[config.mk]
export PLATFORM = asap7
export DESIGN_NAME = universal_shift_register_flat
export DESIGN_NICKNAME = d
export VERILOG_FILES = /design/src/rtl/universal_shift_register_if.sv /design/src/rtl/universal_shift_register.sv /design/src/flat_wrapper.sv
export SDC_FILE = /design/constraint.sdc
export NUM_CORES = 1
export LEC_CHECK = 0
export BUFFER_PORTS_ARGS = -buffer_cell BUFx2_ASAP7_75t_R
export CAP_MARGIN = 15
export CORE_ASPECT_RATIO = 1.2
export CORE_MARGIN = 1
export CORE_UTILIZATION = 55
export CORNER = BC
export CTS_CLUSTER_SIZE = 25
export DETAILED_ROUTE_END_ITERATION = 10
export PLACE_DENSITY = 0.82
export SYNTH_ARGS = -nofsm -noshare
export SYNTH_HDL_FRONTEND = slang
export SYNTH_SLANG_ARGS = --single-unit
[constraint.sdc]
# times in ps, capacitances in fF
create_clock -name clk -period 240 [get_ports clk]
set_clock_uncertainty 10 [all_clocks]
set_input_delay 36 -clock clk [delete_from_list [all_inputs] [get_ports clk]]
set_output_delay 36 -clock clk [all_outputs]
set_load 2 [all_outputs]
[src/rtl/universal_shift_register_if.sv]
// Command/status bundle for universal_shift_register: a controller drives the
// master side and the register implements the slave side.
interface universal_shift_register_if #(
  parameter int unsigned N  = 8,
  parameter int unsigned AW = 4
);
  logic          tick;
  logic          start;
  logic [2:0]    mode;
  logic [AW-1:0] amt;
  logic [N-1:0]  data;
  logic          sin;
  logic [N-1:0]  q;
  logic          busy;
  logic          done;
  logic          sout;

  modport master (
    output tick, start, mode, amt, data, sin,
    input  q, busy, done, sout
  );

  modport slave (
    input  tick, start, mode, amt, data, sin,
    output q, busy, done, sout
  );
endinterface

[src/rtl/universal_shift_register.sv]
// Multi-step universal shift register: one single-bit shift/rotate per tick
// under a start/busy/done handshake. Define USR_ROT_EN to build ROL/ROR.
module universal_shift_register #(
  parameter int unsigned N  = 8,
  parameter int unsigned AW = 4
) (
  input  logic                       clk,
  input  logic                       reset,
  universal_shift_register_if.slave  bus
);

  localparam logic [2:0] MODE_HOLD  = 3'b000;
  localparam logic [2:0] MODE_SHL   = 3'b001;
  localparam logic [2:0] MODE_SHR   = 3'b010;
  localparam logic [2:0] MODE_ASR   = 3'b011;
`ifdef USR_ROT_EN
  localparam logic [2:0] MODE_ROL   = 3'b100;
  localparam logic [2:0] MODE_ROR   = 3'b101;
`endif
  localparam logic [2:0] MODE_LOAD  = 3'b110;
  localparam logic [2:0] MODE_CLEAR = 3'b111;

  typedef enum logic {IDLE, RUN} state_t;

  state_t        state, state_n;
  logic [N-1:0]  q, q_n;
  logic          busy, busy_n;
  logic          done, done_n;
  logic          sout, sout_n;
  logic [AW-1:0] cnt, cnt_n;
  logic [2:0]    op, op_n;

  logic [AW-1:0] amt_c;
  logic          step_mode_c;
  logic [N-1:0]  step_q_c;
  logic          step_out_c;

  assign bus.q    = q;
  assign bus.busy = busy;
  assign bus.done = done;
  assign bus.sout = sout;

  // Oversized step counts saturate at a full-width shift.
  assign amt_c = (bus.amt > AW'(N)) ? AW'(N) : bus.amt;

  // Modes that run through the stepped datapath.
  always_comb begin
    step_mode_c = 1'b0;
    case (bus.mode)
      MODE_SHL, MODE_SHR, MODE_ASR: step_mode_c = 1'b1;
`ifdef USR_ROT_EN
      MODE_ROL, MODE_ROR:           step_mode_c = 1'b1;
`endif
      default:                      step_mode_c = 1'b0;
    endcase
  end

  // Single-bit step on the current register contents for the latched op.
  always_comb begin
    step_q_c   = q;
    step_out_c = 1'b0;
    case (op)
      MODE_SHL: begin
        step_q_c   = {q[N-2:0], bus.sin};
        step_out_c = q[N-1];
      end
      MODE_SHR: begin
        step_q_c   = {bus.sin, q[N-1:1]};
        step_out_c = q[0];
      end
      MODE_ASR: begin
        step_q_c   = {q[N-1], q[N-1:1]};
        step_out_c = q[0];
      end
`ifdef USR_ROT_EN
      MODE_ROL: begin
        step_q_c   = {q[N-2:0], q[N-1]};
        step_out_c = q[N-1];
      end
      MODE_ROR: begin
        step_q_c   = {q[0], q[N-1:1]};
        step_out_c = q[0];
      end
`endif
      default: begin
        step_q_c   = q;
        step_out_c = 1'b0;
      end
    endcase
  end

  // Next-state and register update logic.
  always_comb begin
    state_n = state;
    q_n     = q;
    busy_n  = busy;
    done_n  = 1'b0;
    sout_n  = sout;
    cnt_n   = cnt;
    op_n    = op;
    case (state)
      IDLE: begin
        if (bus.start) begin
          case (bus.mode)
            MODE_LOAD: begin
              q_n    = bus.data;
              done_n = 1'b1;
            end
            MODE_CLEAR: begin
              q_n    = '0;
              done_n = 1'b1;
            end
            default: begin
              if (step_mode_c && (amt_c != '0)) begin
                op_n    = bus.mode;
                cnt_n   = amt_c;
                busy_n  = 1'b1;
                state_n = RUN;
              end else begin
                done_n = 1'b1;
              end
            end
          endcase
        end
      end
      RUN: begin
        if (bus.tick) begin
          q_n    = step_q_c;
          sout_n = step_out_c;
          cnt_n  = cnt - AW'(1);
          if (cnt == AW'(1)) begin
            busy_n  = 1'b0;
            done_n  = 1'b1;
            state_n = IDLE;
          end
        end
      end
      default: state_n = IDLE;
    endcase
  end

  always_ff @(posedge clk) begin
    if (!reset) begin
      state <= IDLE;
      q     <= '0;
      busy  <= 1'b0;
      done  <= 1'b0;
      sout  <= 1'b0;
      cnt   <= '0;
      op    <= MODE_HOLD;
    end else begin
      state <= state_n;
      q     <= q_n;
      busy  <= busy_n;
      done  <= done_n;
      sout  <= sout_n;
      cnt   <= cnt_n;
      op    <= op_n;
    end
  end

endmodule

[src/flat_wrapper.sv]
// flat-port wrapper written by rule: the top's interface ports become plain ports
module universal_shift_register_flat 
#(
  parameter int unsigned N  = 8,
  parameter int unsigned AW = 4
)
  (clk, reset, bus_tick, bus_start, bus_mode, bus_amt, bus_data, bus_sin, bus_q, bus_busy, bus_done, bus_sout);
  universal_shift_register_if #(.N(N), .AW(AW)) bus_i ();
  input  logic clk;
  input  logic reset;
  input wire logic [$bits(bus_i.tick)-1:0] bus_tick;
  input wire logic [$bits(bus_i.start)-1:0] bus_start;
  input wire logic [$bits(bus_i.mode)-1:0] bus_mode;
  input wire logic [$bits(bus_i.amt)-1:0] bus_amt;
  input wire logic [$bits(bus_i.data)-1:0] bus_data;
  input wire logic [$bits(bus_i.sin)-1:0] bus_sin;
  output wire logic [$bits(bus_i.q)-1:0] bus_q;
  output wire logic [$bits(bus_i.busy)-1:0] bus_busy;
  output wire logic [$bits(bus_i.done)-1:0] bus_done;
  output wire logic [$bits(bus_i.sout)-1:0] bus_sout;
  assign bus_i.tick = bus_tick;
  assign bus_i.start = bus_start;
  assign bus_i.mode = bus_mode;
  assign bus_i.amt = bus_amt;
  assign bus_i.data = bus_data;
  assign bus_i.sin = bus_sin;
  assign bus_q = bus_i.q;
  assign bus_busy = bus_i.busy;
  assign bus_done = bus_i.done;
  assign bus_sout = bus_i.sout;
  universal_shift_register #(.N(N), .AW(AW)) u_core (.clk(clk), .reset(reset), .bus(bus_i));
endmodule
* Yosys cells after proc, flatten, opt, wreduce, memory -nomap -nowiden *
Cells that the tools add are included.

word-level totals
  flip-flop bits (word level) = 19
  input bits = 20
  output and inout bits = 11
  word-level logic and storage cells = 72

operators by class
  add/sub/neg operators = 1
  order comparisons = 1
  equal/unequal tests = 18
  mux-type cells = 31
  bitwise operators = 2
  reductions and logical operators = 11

operators by type and width
  kind                                                   count
  one-hot mux 8 bit (2 select lines)                     2
  one-hot mux 8 bit (3 select lines)                     1
  2-to-1 mux 4 bit                                       5
  2-to-1 mux 1 bit                                       16
  2-to-1 mux 8 bit                                       2
  equality test 3 x 2 -> 1 bit (second input constant)   4
  AND reduction 4 bit                                    3
  != test 2 bit (second input constant)                  5
  AND reduction 5 bit                                    2
  one-hot mux 1 bit (2 select lines)                     4
  one-hot mux 4 bit (2 select lines)                     1
  equality test 3 x 1 -> 1 bit (second input constant)   2
  equality test 3 bit (second input constant)            2
  != test 3 bit (second input constant)                  2
  equality test 4 x 1 -> 1 bit (second input constant)   1
  greater-than comparator 4 bit (second input constant)  1
  != test 4 bit (second input constant)                  1
  nonzero test 4 bit                                     1
  OR reduction 2 bit                                     2
  subtractor 4 x 1 -> 4 bit (second input constant)      1
  OR reduction 3 bit                                     1
  != test 2 x 1 -> 1 bit (second input constant)         1
  NOT 1 bit                                              2
  AND reduction 2 bit                                    1
  logical AND 1 bit                                      1

* Longest topological paths before layout *
Gate-level depths: netlist of the first run.

  word-level depth = 8
  mapped depth = 5
  mapped depth without buffers = 4

* Worst setup path after synthesis of the first run *
Ideal clock, no wire load.

  path kind = register to register
  start point = register u_core.state
  end point = register u_core.q[0] (netlist: u_core.bus.q[0])
  library setup time = 15.2 ps
  arrival = 148.3 ps
  data required time = 214.8 ps
  setup slack = 66.6 ps
  cell stages (with the launch flop) = 5
  buffers on the path = 1
  clock period less this slack = 173.4 ps
  cells stage by stage = DFFHQNx1 -> BUFx4f -> AOI211x1 -> OA21x2 -> OA31x2

on the way
  cells in the longest elaborated chain, start to end = 3
  elaborated cells on any way between the ends = 7
  those cells by class = eq/ne: 4; mux: 1; bitwise: 1; reduce/logical: 1

RTL lines
  item                                                             line                             text
  start: declaration                                               universal_shift_register.sv:25   state_t state, state_n;
  start signal: assignment                                         universal_shift_register.sv:152  state <= state_n;
  NOT 1 bit (no line)                                              --
  != test 3 bit (no line) / != test 2 bit (equally long branches)  --
  AND reduction 4 bit (no line)                                    --
  end signal: assignment                                           universal_shift_register.sv:153  q <= q_n;
  end: declaration                                                 universal_shift_register.sv:26   logic [N-1:0] q, q_n;

Several ways; a longest one is shown, not always the timed one.
A chain may end at the register's enable or synchronous reset.

* Final worst setup path of the first run *
  start point = register u_core.op[1]
  end point = register u_core.q[0] (netlist: u_core.bus.q[0])

on the way
  cells in the longest elaborated chain, start to end = 4
  elaborated cells on any way between the ends = 8
  those cells by class = eq/ne: 4; mux: 3; reduce/logical: 1

RTL lines
  item                                                                                 line                             text
  start: declaration                                                                   universal_shift_register.sv:31   logic [2:0] op, op_n;
  start signal: assignment                                                             universal_shift_register.sv:158  op <= op_n;
  equality test 3 x 2 -> 1 bit / equality test 3 x 1 -> 1 bit (equally long branches)  universal_shift_register.sv:62   case (op)
  one-hot mux 8 bit (3 select lines)                                                   universal_shift_register.sv:62
  2-to-1 mux 8 bit                                                                     universal_shift_register.sv:127  if (bus.tick) begin
  one-hot mux 8 bit (2 select lines)                                                   universal_shift_register.sv:101  case (state)

Several ways; a longest one is shown, not always the timed one. The select of a mux whose other input is x is not followed.

==> impl_metrics.env, run 1 <==
export IMPL_status="completed"
export IMPL_relSlewSlack=0.728
export IMPL_final_cell_area_um2=22.1
export IMPL_peakVddDrop_mv=7.86
export IMPL_routed_wl_um=389
export IMPL_cts_max_level=1
export IMPL_area_delta_synth_final_pct=18.5
export IMPL_r2r_start="u_core.op[1]$_SDFFE_PN0P_"
export IMPL_track_usage=0.0795
export IMPL_cts_resized=0
export IMPL_postCtsSetupBuffers=0
export IMPL_clkTransAtPathRegs_ps=23
export IMPL_reg2reg_slack_ps=40
export IMPL_fill_cells=170
export IMPL_yosys_top_cells_area="DFFHQNx1 30%, OA21x2 11%, INVx1 5.4%"
export IMPL_placement_io_buffers=30
export IMPL_hpwl_um=308
export IMPL_r2r_cells=3
export IMPL_grt_ovfl_total=0
export IMPL_ant_nets=0
export IMPL_ios=31
export IMPL_fin_util=0.680
export IMPL_placed_area_um2=21.8
export IMPL_hp_class="input port to flop"
export IMPL_dieWidth_um=7.32
export IMPL_layout_setup_ws_ps=39.6
export IMPL_cts_made_buffers=3
export IMPL_grt_max_degree=19
export IMPL_yosysTopAreaCellShare=0.297
export IMPL_rows=23
export IMPL_start_util=0.574
export IMPL_worstHoldStart="bus_mode[0]"
export IMPL_core_area_um2=32.5
export IMPL_clk_latency_ps=33
export IMPL_ys_warn_count=1
export IMPL_tritoncts="done"
export IMPL_worstMarginPinSlew_ps=86.9
export IMPL_powerDensity_mw_per_mm2=13200
export IMPL_cp_end_kind="flop"
export IMPL_num_antenna_cells=0
export IMPL_path_class="flop to flop"
export IMPL_syn_nets=178
export IMPL_crit_fanout=12
export IMPL_cts_sink_count=19
export IMPL_synthDistinctLibCells=29
export IMPL_synthArstFlopShare=0
export IMPL_synth_seq_area_share=0.297
export IMPL_grt_pass1_vias=1504
export IMPL_nets=209
export IMPL_finalHoldViolations=0
export IMPL_drtIter0Drc=16
export IMPL_root_buffer="BUFx2"
export IMPL_ys_flop_type="DFFHQNx1"
export IMPL_ys_seq_elements=19
export IMPL_grt_pass1_wl_um=621
export IMPL_routed_via_density=6.56
export IMPL_start_kind="flop"
export IMPL_drv_slew=0
export IMPL_globalplace_congestion=0.499
export IMPL_min_period_ps=200
export IMPL_synth_area_um2=18.7
export IMPL_clk_path_buf_depth=2
export IMPL_synth_cells=158
export IMPL_min_to="u_core.op[0]$_SDFFE_PN0P_"
export IMPL_syn_avg_cell_area_um2=0.118
export IMPL_tns_ps=0
export IMPL_rsz0062_at_grt="false"
export IMPL_clock_fmax_ghz=4.99
export IMPL_synth_top_area_cell="DFFHQNx1"
export IMPL_post_place_ws_ps=40.6
export IMPL_vias=1536
export IMPL_drc_errors=0
export IMPL_rr_endpoint="u_core.bus.q[0]$_SDFFE_PN0P_"
export IMPL_multi_input_area_um2=11.5
export IMPL_post_route_period_util=0.835
export IMPL_die_h_um=8.38
export IMPL_firstDrtPassIters=2
export IMPL_cp_required_ps=256
export IMPL_finalPower_mw=0.293
export IMPL_power_leakage_nw=14.2
export IMPL_postCtsHoldBufs=0
export IMPL_worst_hold_path_num_cells=2
export IMPL_wl_per_cell_um=1.66
export IMPL_cp_arrival_ps=217
export IMPL_die_area_um2=61.3
export IMPL_setup_viol=0
export IMPL_max_cap_violations=0
export IMPL_register_area_um2=5.54
export IMPL_drive_gt1_frac=0.463
[critical path: stages, from the launching register on]
cell	delay, ps
DFFHQNx1	66
AOI211x1	57
NOR2x2	28
OA31x2	29
[kinds of logic after synthesis]
logic type	synth area share
xor gates and xnor gates	0.0258
AOI/OAI and AO/OA	0.322
buffers and inverters	0.0875
and+or+nand+nor	0.268
DFF	0.297
[layout make-up]
class                   instances  share of cell area
repair buffers                 33               0.111
clock buffers                   4              0.0132
inverters                      23              0.0455
flip-flops and latches         19               0.250
multi-input cells             109               0.519
well taps                      46              0.0606
[Yosys cell counts (all sizes together), types with 5 or more instances]
| master | count |
|---|---|
| NAND2 | 6 |
| OR2 | 10 |
| AND2 | 5 |
| OA21 | 21 |
| INV | 23 |
| AND3 | 8 |
| AO32 | 6 |
| AO21 | 9 |
| NOR2 | 6 |
| OA211 | 5 |
| DFFHQN | 19 |
| AND4 | 5 |
| OR3 | 10 |
| BUF | 7 |
[registers in the layout, summed over array words and instances, names as in the netlist]
name,cells
u_core.state,1
u_core.op,3
u_core.cnt,4
u_core.bus.done,1
u_core.bus.q,8
u_core.bus.sout,1
u_core.bus.busy,1
[layout by cell type (no fill, tap or decap)]
master | synthesis | layout
AO22x1 | 1 | 1
OAI21x1 | 1 | 1
AND4x1 | 4 | 4
BUFx2 | 5 | 34
AOI21x1 | 2 | 2
OR2x2 | 10 | 10
OR3x1 | 10 | 10
OA222x2 | 2 | 2
NOR2x2 | 1 | 1
AND4x2 | 1 | 1
XNOR2x2 | 2 | 2
NAND3x1 | 1 | 1
NOR2x1 | 5 | 5
BUFx3 | 0 | 3
OA211x2 | 5 | 5
NAND2x1 | 6 | 6
OA31x2 | 2 | 2
AND2x2 | 5 | 5
AND5x1 | 1 | 1
DFFHQNx1 | 19 | 19
XOR2x2 | 1 | 1
INVx1 | 23 | 23
OA21x2 | 21 | 21
AO21x1 | 9 | 9
AND3x1 | 8 | 8
AOI211x1 | 3 | 3
OR4x1 | 2 | 2
AO32x1 | 6 | 6
[per-stage QoR]
step	std cells	hold slack [ps]
after floorplan	158	35.5
after global placement	230	37.0
after detailed placement	230	37.3
after CTS	234	12.9
after global routing	234	11.7
final	234	13.3
[worst max path at each step]
| stage | startpoint | end | depth (start not counted) |
|---|---|---|---|
| after floorplan | u_core.state$_SDFF_PN0_ | u_core.bus.q[0]$_SDFFE_PN0P_ | 4 |
| after global placement | u_core.state$_SDFF_PN0_ | u_core.cnt[0]$_SDFFE_PN0P_ | 5 |
| after detailed placement | u_core.state$_SDFF_PN0_ | u_core.cnt[0]$_SDFFE_PN0P_ | 5 |
| after CTS | u_core.op[1]$_SDFFE_PN0P_ | u_core.bus.q[0]$_SDFFE_PN0P_ | 3 |
| after global routing | u_core.op[1]$_SDFFE_PN0P_ | u_core.bus.q[0]$_SDFFE_PN0P_ | 3 |
| final | u_core.op[1]$_SDFFE_PN0P_ | u_core.bus.q[0]$_SDFFE_PN0P_ | 3 |
[per-layer routing]
layer | global-route usage | wire (um) | vias up
M1 | - | - | 620
M2 | 0.143 | 123 | 780
M3 | 0.180 | 201 | 115
M4 | 0.0259 | 41 | 21
M5 | 0.0345 | 23 | 0
M6 | 0 | 0 | 0
M7 | 0 | 0 | -
[where the power goes]
part | leakage, nW | switching, mW | internal [mW]
Clock | 0.174 | 0.0367 | 0.0223
Combinational | 10.9 | 0.0423 | 0.0527
Sequential | 3.10 | 0.00892 | 0.130
Total | 14.2 | 0.0880 | 0.205
Note: power is estimated with default switching activity, not from simulation.
==> inputs of run 2 (changes only) <==
--- a/config.mk
+++ b/config.mk
@@ -9,11 +9,11 @@
 export CAP_MARGIN = 15
 export CORE_ASPECT_RATIO = 1.2
 export CORE_MARGIN = 1
-export CORE_UTILIZATION = 55
+export CORE_UTILIZATION = 49
 export CORNER = BC
 export CTS_CLUSTER_SIZE = 25
 export DETAILED_ROUTE_END_ITERATION = 10
-export PLACE_DENSITY = 0.82
+export PLACE_DENSITY = 0.78
 export SYNTH_ARGS = -nofsm -noshare
 export SYNTH_HDL_FRONTEND = slang
 export SYNTH_SLANG_ARGS = --single-unit
==> constraint.sdc (replaced) <==
# times in ps, capacitances in fF
create_clock -name clk -period 166 [get_ports clk]
set_clock_uncertainty 10 [all_clocks]
set_input_delay 24.9 -clock clk [delete_from_list [all_inputs] [get_ports clk]]
set_output_delay 24.9 -clock clk [all_outputs]
set_load 2 [all_outputs]
==> impl_metrics.env, run 2 (synthesized netlist as in run 1, its figures left out) <==
export IMPL_layout_setup_ws_ps=4.83
export IMPL_m4WireLength_um=34
export IMPL_die_area_um2=66.9
export IMPL_cp_top_family="flip-flops"
export IMPL_cts_max_level=1
export IMPL_path_class="flop to flop"
export IMPL_globalplace_congestion=0.494
export IMPL_critPathMostFrequentCell="AO21x1"
export IMPL_placement_io_buffers=30
export IMPL_routed_wl_um=407
export IMPL_powerDensity_mw_per_mm2=18700
export IMPL_drv_slew=0
export IMPL_clockPowerShare=0.199
export IMPL_comb_power_share=0.345
export IMPL_hpwl_um=326
export IMPL_drc_errors=0
export IMPL_routed_via_density=6.47
export IMPL_relSlewSlack=0.848
export IMPL_ios=31
export IMPL_layout_common_cells="34 x BUFx2, 23 x INVx1, 21 x OA21x2"
export IMPL_cp_endpoint="u_core.cnt[0]$_SDFFE_PN0P_"
export IMPL_rows=24
export IMPL_m2_length_um=135
export IMPL_ant_nets=0
export IMPL_cp_required_ps=184
export IMPL_track_usage=0.0791
export IMPL_worstMarginPinSlew_ps=48.7
export IMPL_cts_made_buffers=3
export IMPL_clkTransAtPathRegs_ps=25
export IMPL_grt_ovfl_total=0
export IMPL_placed_area_um2=22.9
export IMPL_critical_path_cell_chain="INVx1, BUFx6f, AO21x1, AO21x1, AND4x1"
export IMPL_finalHoldViolations=0
export IMPL_firstDrtPassIters=2
export IMPL_crit_start="u_core.state$_SDFF_PN0_"
export IMPL_switching_share=0.300
export IMPL_fill_cells=219
export IMPL_reg_top3="u_core.bus.q x8, u_core.cnt x4, u_core.op x3"
export IMPL_clk_latency_ps=34
export IMPL_r2r_cells=5
export IMPL_grt_pass1_wl_um=695
export IMPL_cpPeakStageDelay_ps=49
export IMPL_final_cell_area_um2=23.2
export IMPL_hp_class="input port to flop"
export IMPL_num_antenna_cells=0
export IMPL_cp_end_kind="flop"
export IMPL_top_register="u_core.bus.q"
export IMPL_post_route_period_util=0.971
export IMPL_min_period_ps=161
export IMPL_root_buffer="BUFx2"
export IMPL_postCtsHoldBufs=0
export IMPL_status="completed"
export IMPL_cts_sink_count=19
export IMPL_wl_per_cell_um=1.65
export IMPL_power_leakage_nw=15.3
export IMPL_start_kind="flop"
export IMPL_whs_ps=1.24
export IMPL_cts_resized=0
export IMPL_cp_arrival_ps=179
export IMPL_nets=219
export IMPL_core_area_um2=36.0
export IMPL_cp_depth=5
export IMPL_crit_fanout=6
export IMPL_grt_max_degree=19
export IMPL_clk_path_buf_depth=2
export IMPL_mostFrequentLayoutCell="BUFx2"
export IMPL_tritoncts="done"
export IMPL_p_switching_mw=0.130
export IMPL_die_h_um=8.76
export IMPL_intPower_mw=0.304
export IMPL_postCtsSetupBuffers=0
export IMPL_peakVddDrop_mv=6.98
export IMPL_seqPwrFrac=0.456
export IMPL_setup_viol=0
export IMPL_drive_gt1_frac=0.495
export IMPL_largest_reg_flops=8
export IMPL_worst_hold_path_num_cells=2
export IMPL_critPathSlowestCell="DFFHQNx1"
export IMPL_post_place_ws_ps=1.85
export IMPL_start_util=0.518
export IMPL_area_delta_synth_final_pct=24.2
export IMPL_rsz0062_at_grt="true"
export IMPL_grt_pass1_vias=1603
export IMPL_rr_endpoint="u_core.cnt[0]$_SDFFE_PN0P_"
export IMPL_path_buf_inv=2
export IMPL_drtIter0Drc=20
export IMPL_detailroute_wirelength_m3_um=218
export IMPL_vias=1592
export IMPL_clock_fmax_ghz=6.20
export IMPL_tns_ps=0
export IMPL_r2r_start="u_core.state$_SDFF_PN0_"
export IMPL_reg2reg_slack_ps=5
export IMPL_dieWidth_um=7.63
export IMPL_max_cap_violations=0
==> run 2: changes by cell type in the layout (fill, tap and decap cells not counted), sizes merged <==
cell / previous run / this run
BUF: 37 / 47
==> run 2: power by group through the flow <==
stage	combinational, mW	sequential (mW)	clock [mW]
after detailed placement	0.149	0.205	0
after floorplan	0.115	0.203	0
final	0.150	0.198	0.0865
after global routing	0.156	0.199	0.0925
after CTS	0.150	0.198	0.0887
after global placement	0.147	0.205	0
==> run 2: metal layers <==
| metal | GRT usage | share of wire |
|---|---|---|
| M2 | 0.151 | 0.33 |
| M3 | 0.174 | 0.54 |
| M4 | 0.0235 | 0.084 |
| M5 | 0.0322 | 0.047 |
| M6 | 0 | 0 |
| M7 | 0 | 0 |
==> run 2: how the worst min path moves through the flow <==
stage	startpoint	to	slack, ps
finish	bus_mode[0]	u_core.op[0]$_SDFFE_PN0P_	1
global route	bus_mode[0]	u_core.op[0]$_SDFFE_PN0P_	0.7
detailed placement	u_core.bus.busy$_SDFFE_PN0P_	u_core.bus.busy$_SDFFE_PN0P_	37
CTS	bus_mode[0]	u_core.op[0]$_SDFFE_PN0P_	0.9
global placement	u_core.bus.busy$_SDFFE_PN0P_	u_core.bus.busy$_SDFFE_PN0P_	37
floorplan	bus_mode[0]	u_core.op[0]$_SDFFE_PN0P_	26
==> run 2: stage by stage <==
| step | util | cells | power [mW] |
|---|---|---|---|
| final | 0.643 | 246 | 0.434 |
| after global routing | 0.643 | 246 | 0.448 |
| after CTS | 0.643 | 246 | 0.436 |
| after detailed placement | 0.635 | 242 | 0.354 |
| after global placement | 0.635 | 242 | 0.352 |
| after floorplan | - | 158 | 0.318 |
==> run 2: final cells by class <==
| type | count | area [um2] | area share |
|---|---|---|---|
| Clock buffer | 4 | 0.292 | 0.0126 |
| Sequential cell | 19 | 5.54 | 0.239 |
| Timing Repair Buffer | 43 | 3.44 | 0.148 |
| Tap cell | 48 | 1.40 | 0.0604 |
| Inverter | 23 | 1.01 | 0.0434 |
| Multi-Input combinational cell | 109 | 11.5 | 0.496 |
==> inputs of run 3 (changes only) <==
--- a/config.mk
+++ b/config.mk
@@ -5,14 +5,14 @@
 export SDC_FILE = /design/constraint.sdc
 export NUM_CORES = 1
 export LEC_CHECK = 0
-export BUFFER_PORTS_ARGS = -buffer_cell BUFx2_ASAP7_75t_R
 export CAP_MARGIN = 15
 export CORE_ASPECT_RATIO = 1.2
 export CORE_MARGIN = 1
-export CORE_UTILIZATION = 49
+export CORE_UTILIZATION = 56
 export CORNER = BC
 export CTS_CLUSTER_SIZE = 25
 export DETAILED_ROUTE_END_ITERATION = 10
+export DONT_BUFFER_PORTS = 1
 export PLACE_DENSITY = 0.78
 export SYNTH_ARGS = -nofsm -noshare
 export SYNTH_HDL_FRONTEND = slang
==> impl_metrics.env, run 3 (synthesized netlist as in run 1, its figures left out) <==
export IMPL_path_class="flop to flop"
export IMPL_intPower_mw=0.297
export IMPL_grt_pass1_wl_um=633
export IMPL_start_util=0.574
export IMPL_cp_required_ps=182
export IMPL_rsz0062_at_grt="true"
export IMPL_seqPwrFrac=0.474
export IMPL_ios=31
export IMPL_clk_path_buf_depth=2
export IMPL_track_usage=0.0813
export IMPL_drive_gt1_frac=0.467
export IMPL_whs_ps=1.28
export IMPL_cpPeakStageDelay_ps=55
export IMPL_postCtsSetupBuffers=0
export IMPL_cp_arrival_ps=179
export IMPL_wl_per_cell_um=1.72
export IMPL_grt_max_degree=19
export IMPL_critPathSlowestCell="DFFHQNx2"
export IMPL_fin_util=0.675
export IMPL_ant_nets=0
export IMPL_grt_ovfl_total=0
export IMPL_routed_via_density=6.67
export IMPL_cts_made_buffers=3
export IMPL_drtIter0Drc=21
export IMPL_layout_common_cells="22 x INVx1, 21 x OA21x2, 21 x BUFx2"
export IMPL_critical_path_cell_chain="BUFx3, AOI211x1, BUFx6f, OA21x2, OA31x2"
export IMPL_register_area_um2=5.57
export IMPL_crit_fanout=8
export IMPL_min_period_ps=163
export IMPL_root_buffer="BUFx2"
export IMPL_finalHoldViolations=0
export IMPL_hp_class="input port to flop"
export IMPL_powerDensity_mw_per_mm2=19200
export IMPL_routed_wl_um=393
export IMPL_clockPowerShare=0.205
export IMPL_rows=23
export IMPL_drc_errors=0
export IMPL_post_route_period_util=0.982
export IMPL_placed_area_um2=20.4
export IMPL_clk_latency_ps=34
export IMPL_max_cap_violations=0
export IMPL_cp_end_kind="flop"
export IMPL_comb_power_share=0.322
export IMPL_placement_io_buffers=0
export IMPL_vias=1520
export IMPL_reg_top3="u_core.bus.q x8, u_core.cnt x4, u_core.op x3"
export IMPL_dieWidth_um=7.27
export IMPL_power_leakage_nw=14.4
export IMPL_drv_slew=0
export IMPL_relSlewSlack=0.844
export IMPL_p_switching_mw=0.124
export IMPL_core_area_um2=32.5
export IMPL_largest_reg_flops=8
export IMPL_nets=203
export IMPL_die_area_um2=60.5
export IMPL_tritoncts="done"
export IMPL_peakVddDrop_mv=9.66
export IMPL_cts_sink_count=19
export IMPL_fill_cells=179
export IMPL_mostFrequentLayoutCell="INVx1"
export IMPL_start_kind="flop"
export IMPL_cts_max_level=1
export IMPL_multi_input_area_um2=11.5
export IMPL_final_cell_area_um2=22.0
export IMPL_status="completed"
export IMPL_hpwl_um=305
export IMPL_setup_viol=0
export IMPL_switching_share=0.295
export IMPL_num_antenna_cells=0
export IMPL_firstDrtPassIters=2
export IMPL_die_h_um=8.32
export IMPL_reg2reg_slack_ps=3
export IMPL_worstMarginPinSlew_ps=49.9
export IMPL_clock_fmax_ghz=6.14
export IMPL_clkTransAtPathRegs_ps=24
export IMPL_globalplace_congestion=0.568
export IMPL_grt_pass1_vias=1442
export IMPL_top_register="u_core.bus.q"
export IMPL_area_delta_synth_final_pct=17.7
[run 3: cell types whose count changed in the layout (fill, tap and decap cells not counted), sizes merged]
cell,delta
BUF,-16
[run 3: layer usage]
layer | track usage | up-vias | wire length [um]
M5 | 0.0253 | 0 | 14
M7 | 0 | - | 0
M1 | - | 608 | -
M6 | 0 | 0 | 0
M4 | 0.0299 | 19 | 43
M2 | 0.153 | 783 | 129
M3 | 0.183 | 110 | 206
[run 3: layout make-up]
cell class	instances	area share
clock buffers	4	0.0133
well taps	46	0.0611
multi-input cells	109	0.524
inverters	23	0.0465
repair buffers	27	0.102
flip-flops and latches	19	0.254
[run 3: worst max-delay path: cells and delay by family, from the launching register on]
family / cells / cell delay [ps]
flops: 1 / 55
buf+inv: 2 / 40
compound gates: 3 / 50
[run 3: metrics by stage]
stage          setup WS (ps)  cells  power [mW]  TNS (ps)
3_3_place_gp            2.46    207       0.327         0
5_1_grt              -0.0509    228       0.431   -0.0509
2_1_floorplan          -2.80    158       0.318     -2.80
6_report                3.03    228       0.421         0
3_5_place_dp          -0.199    207       0.329    -0.199
4_1_cts                 3.05    228       0.421         0
[run 3: timing repair]
item	in CTS	in global routing
endpoints found under the setup margin	0	5
hold buffers	17	0
resized for setup	0	3
hold endpoints to repair	19	0
[run 3: power groups by stage]
stage	clock (mW)	combinational, mW	sequential, mW
after floorplan	0	0.115	0.203
after global placement	0	0.122	0.205
after detailed placement	0	0.123	0.206
after CTS	0.0872	0.135	0.199
after global routing	0.0903	0.140	0.200
final	0.0861	0.135	0.199
[run 3: path summary, 6_finish.rpt]
path / from / to / cells after the start
worst min-delay path: bus_amt[0] / u_core.cnt[0]$_SDFFE_PN0P_ / 4
worst max register to register: u_core.state$_SDFF_PN0_ / u_core.bus.q[0]$_SDFFE_PN0P_ / 5
worst min register to register: u_core.bus.busy$_SDFFE_PN0P_ / u_core.bus.busy$_SDFFE_PN0P_ / 2
worst max-delay path: u_core.state$_SDFF_PN0_ / u_core.bus.q[0]$_SDFFE_PN0P_ / 5
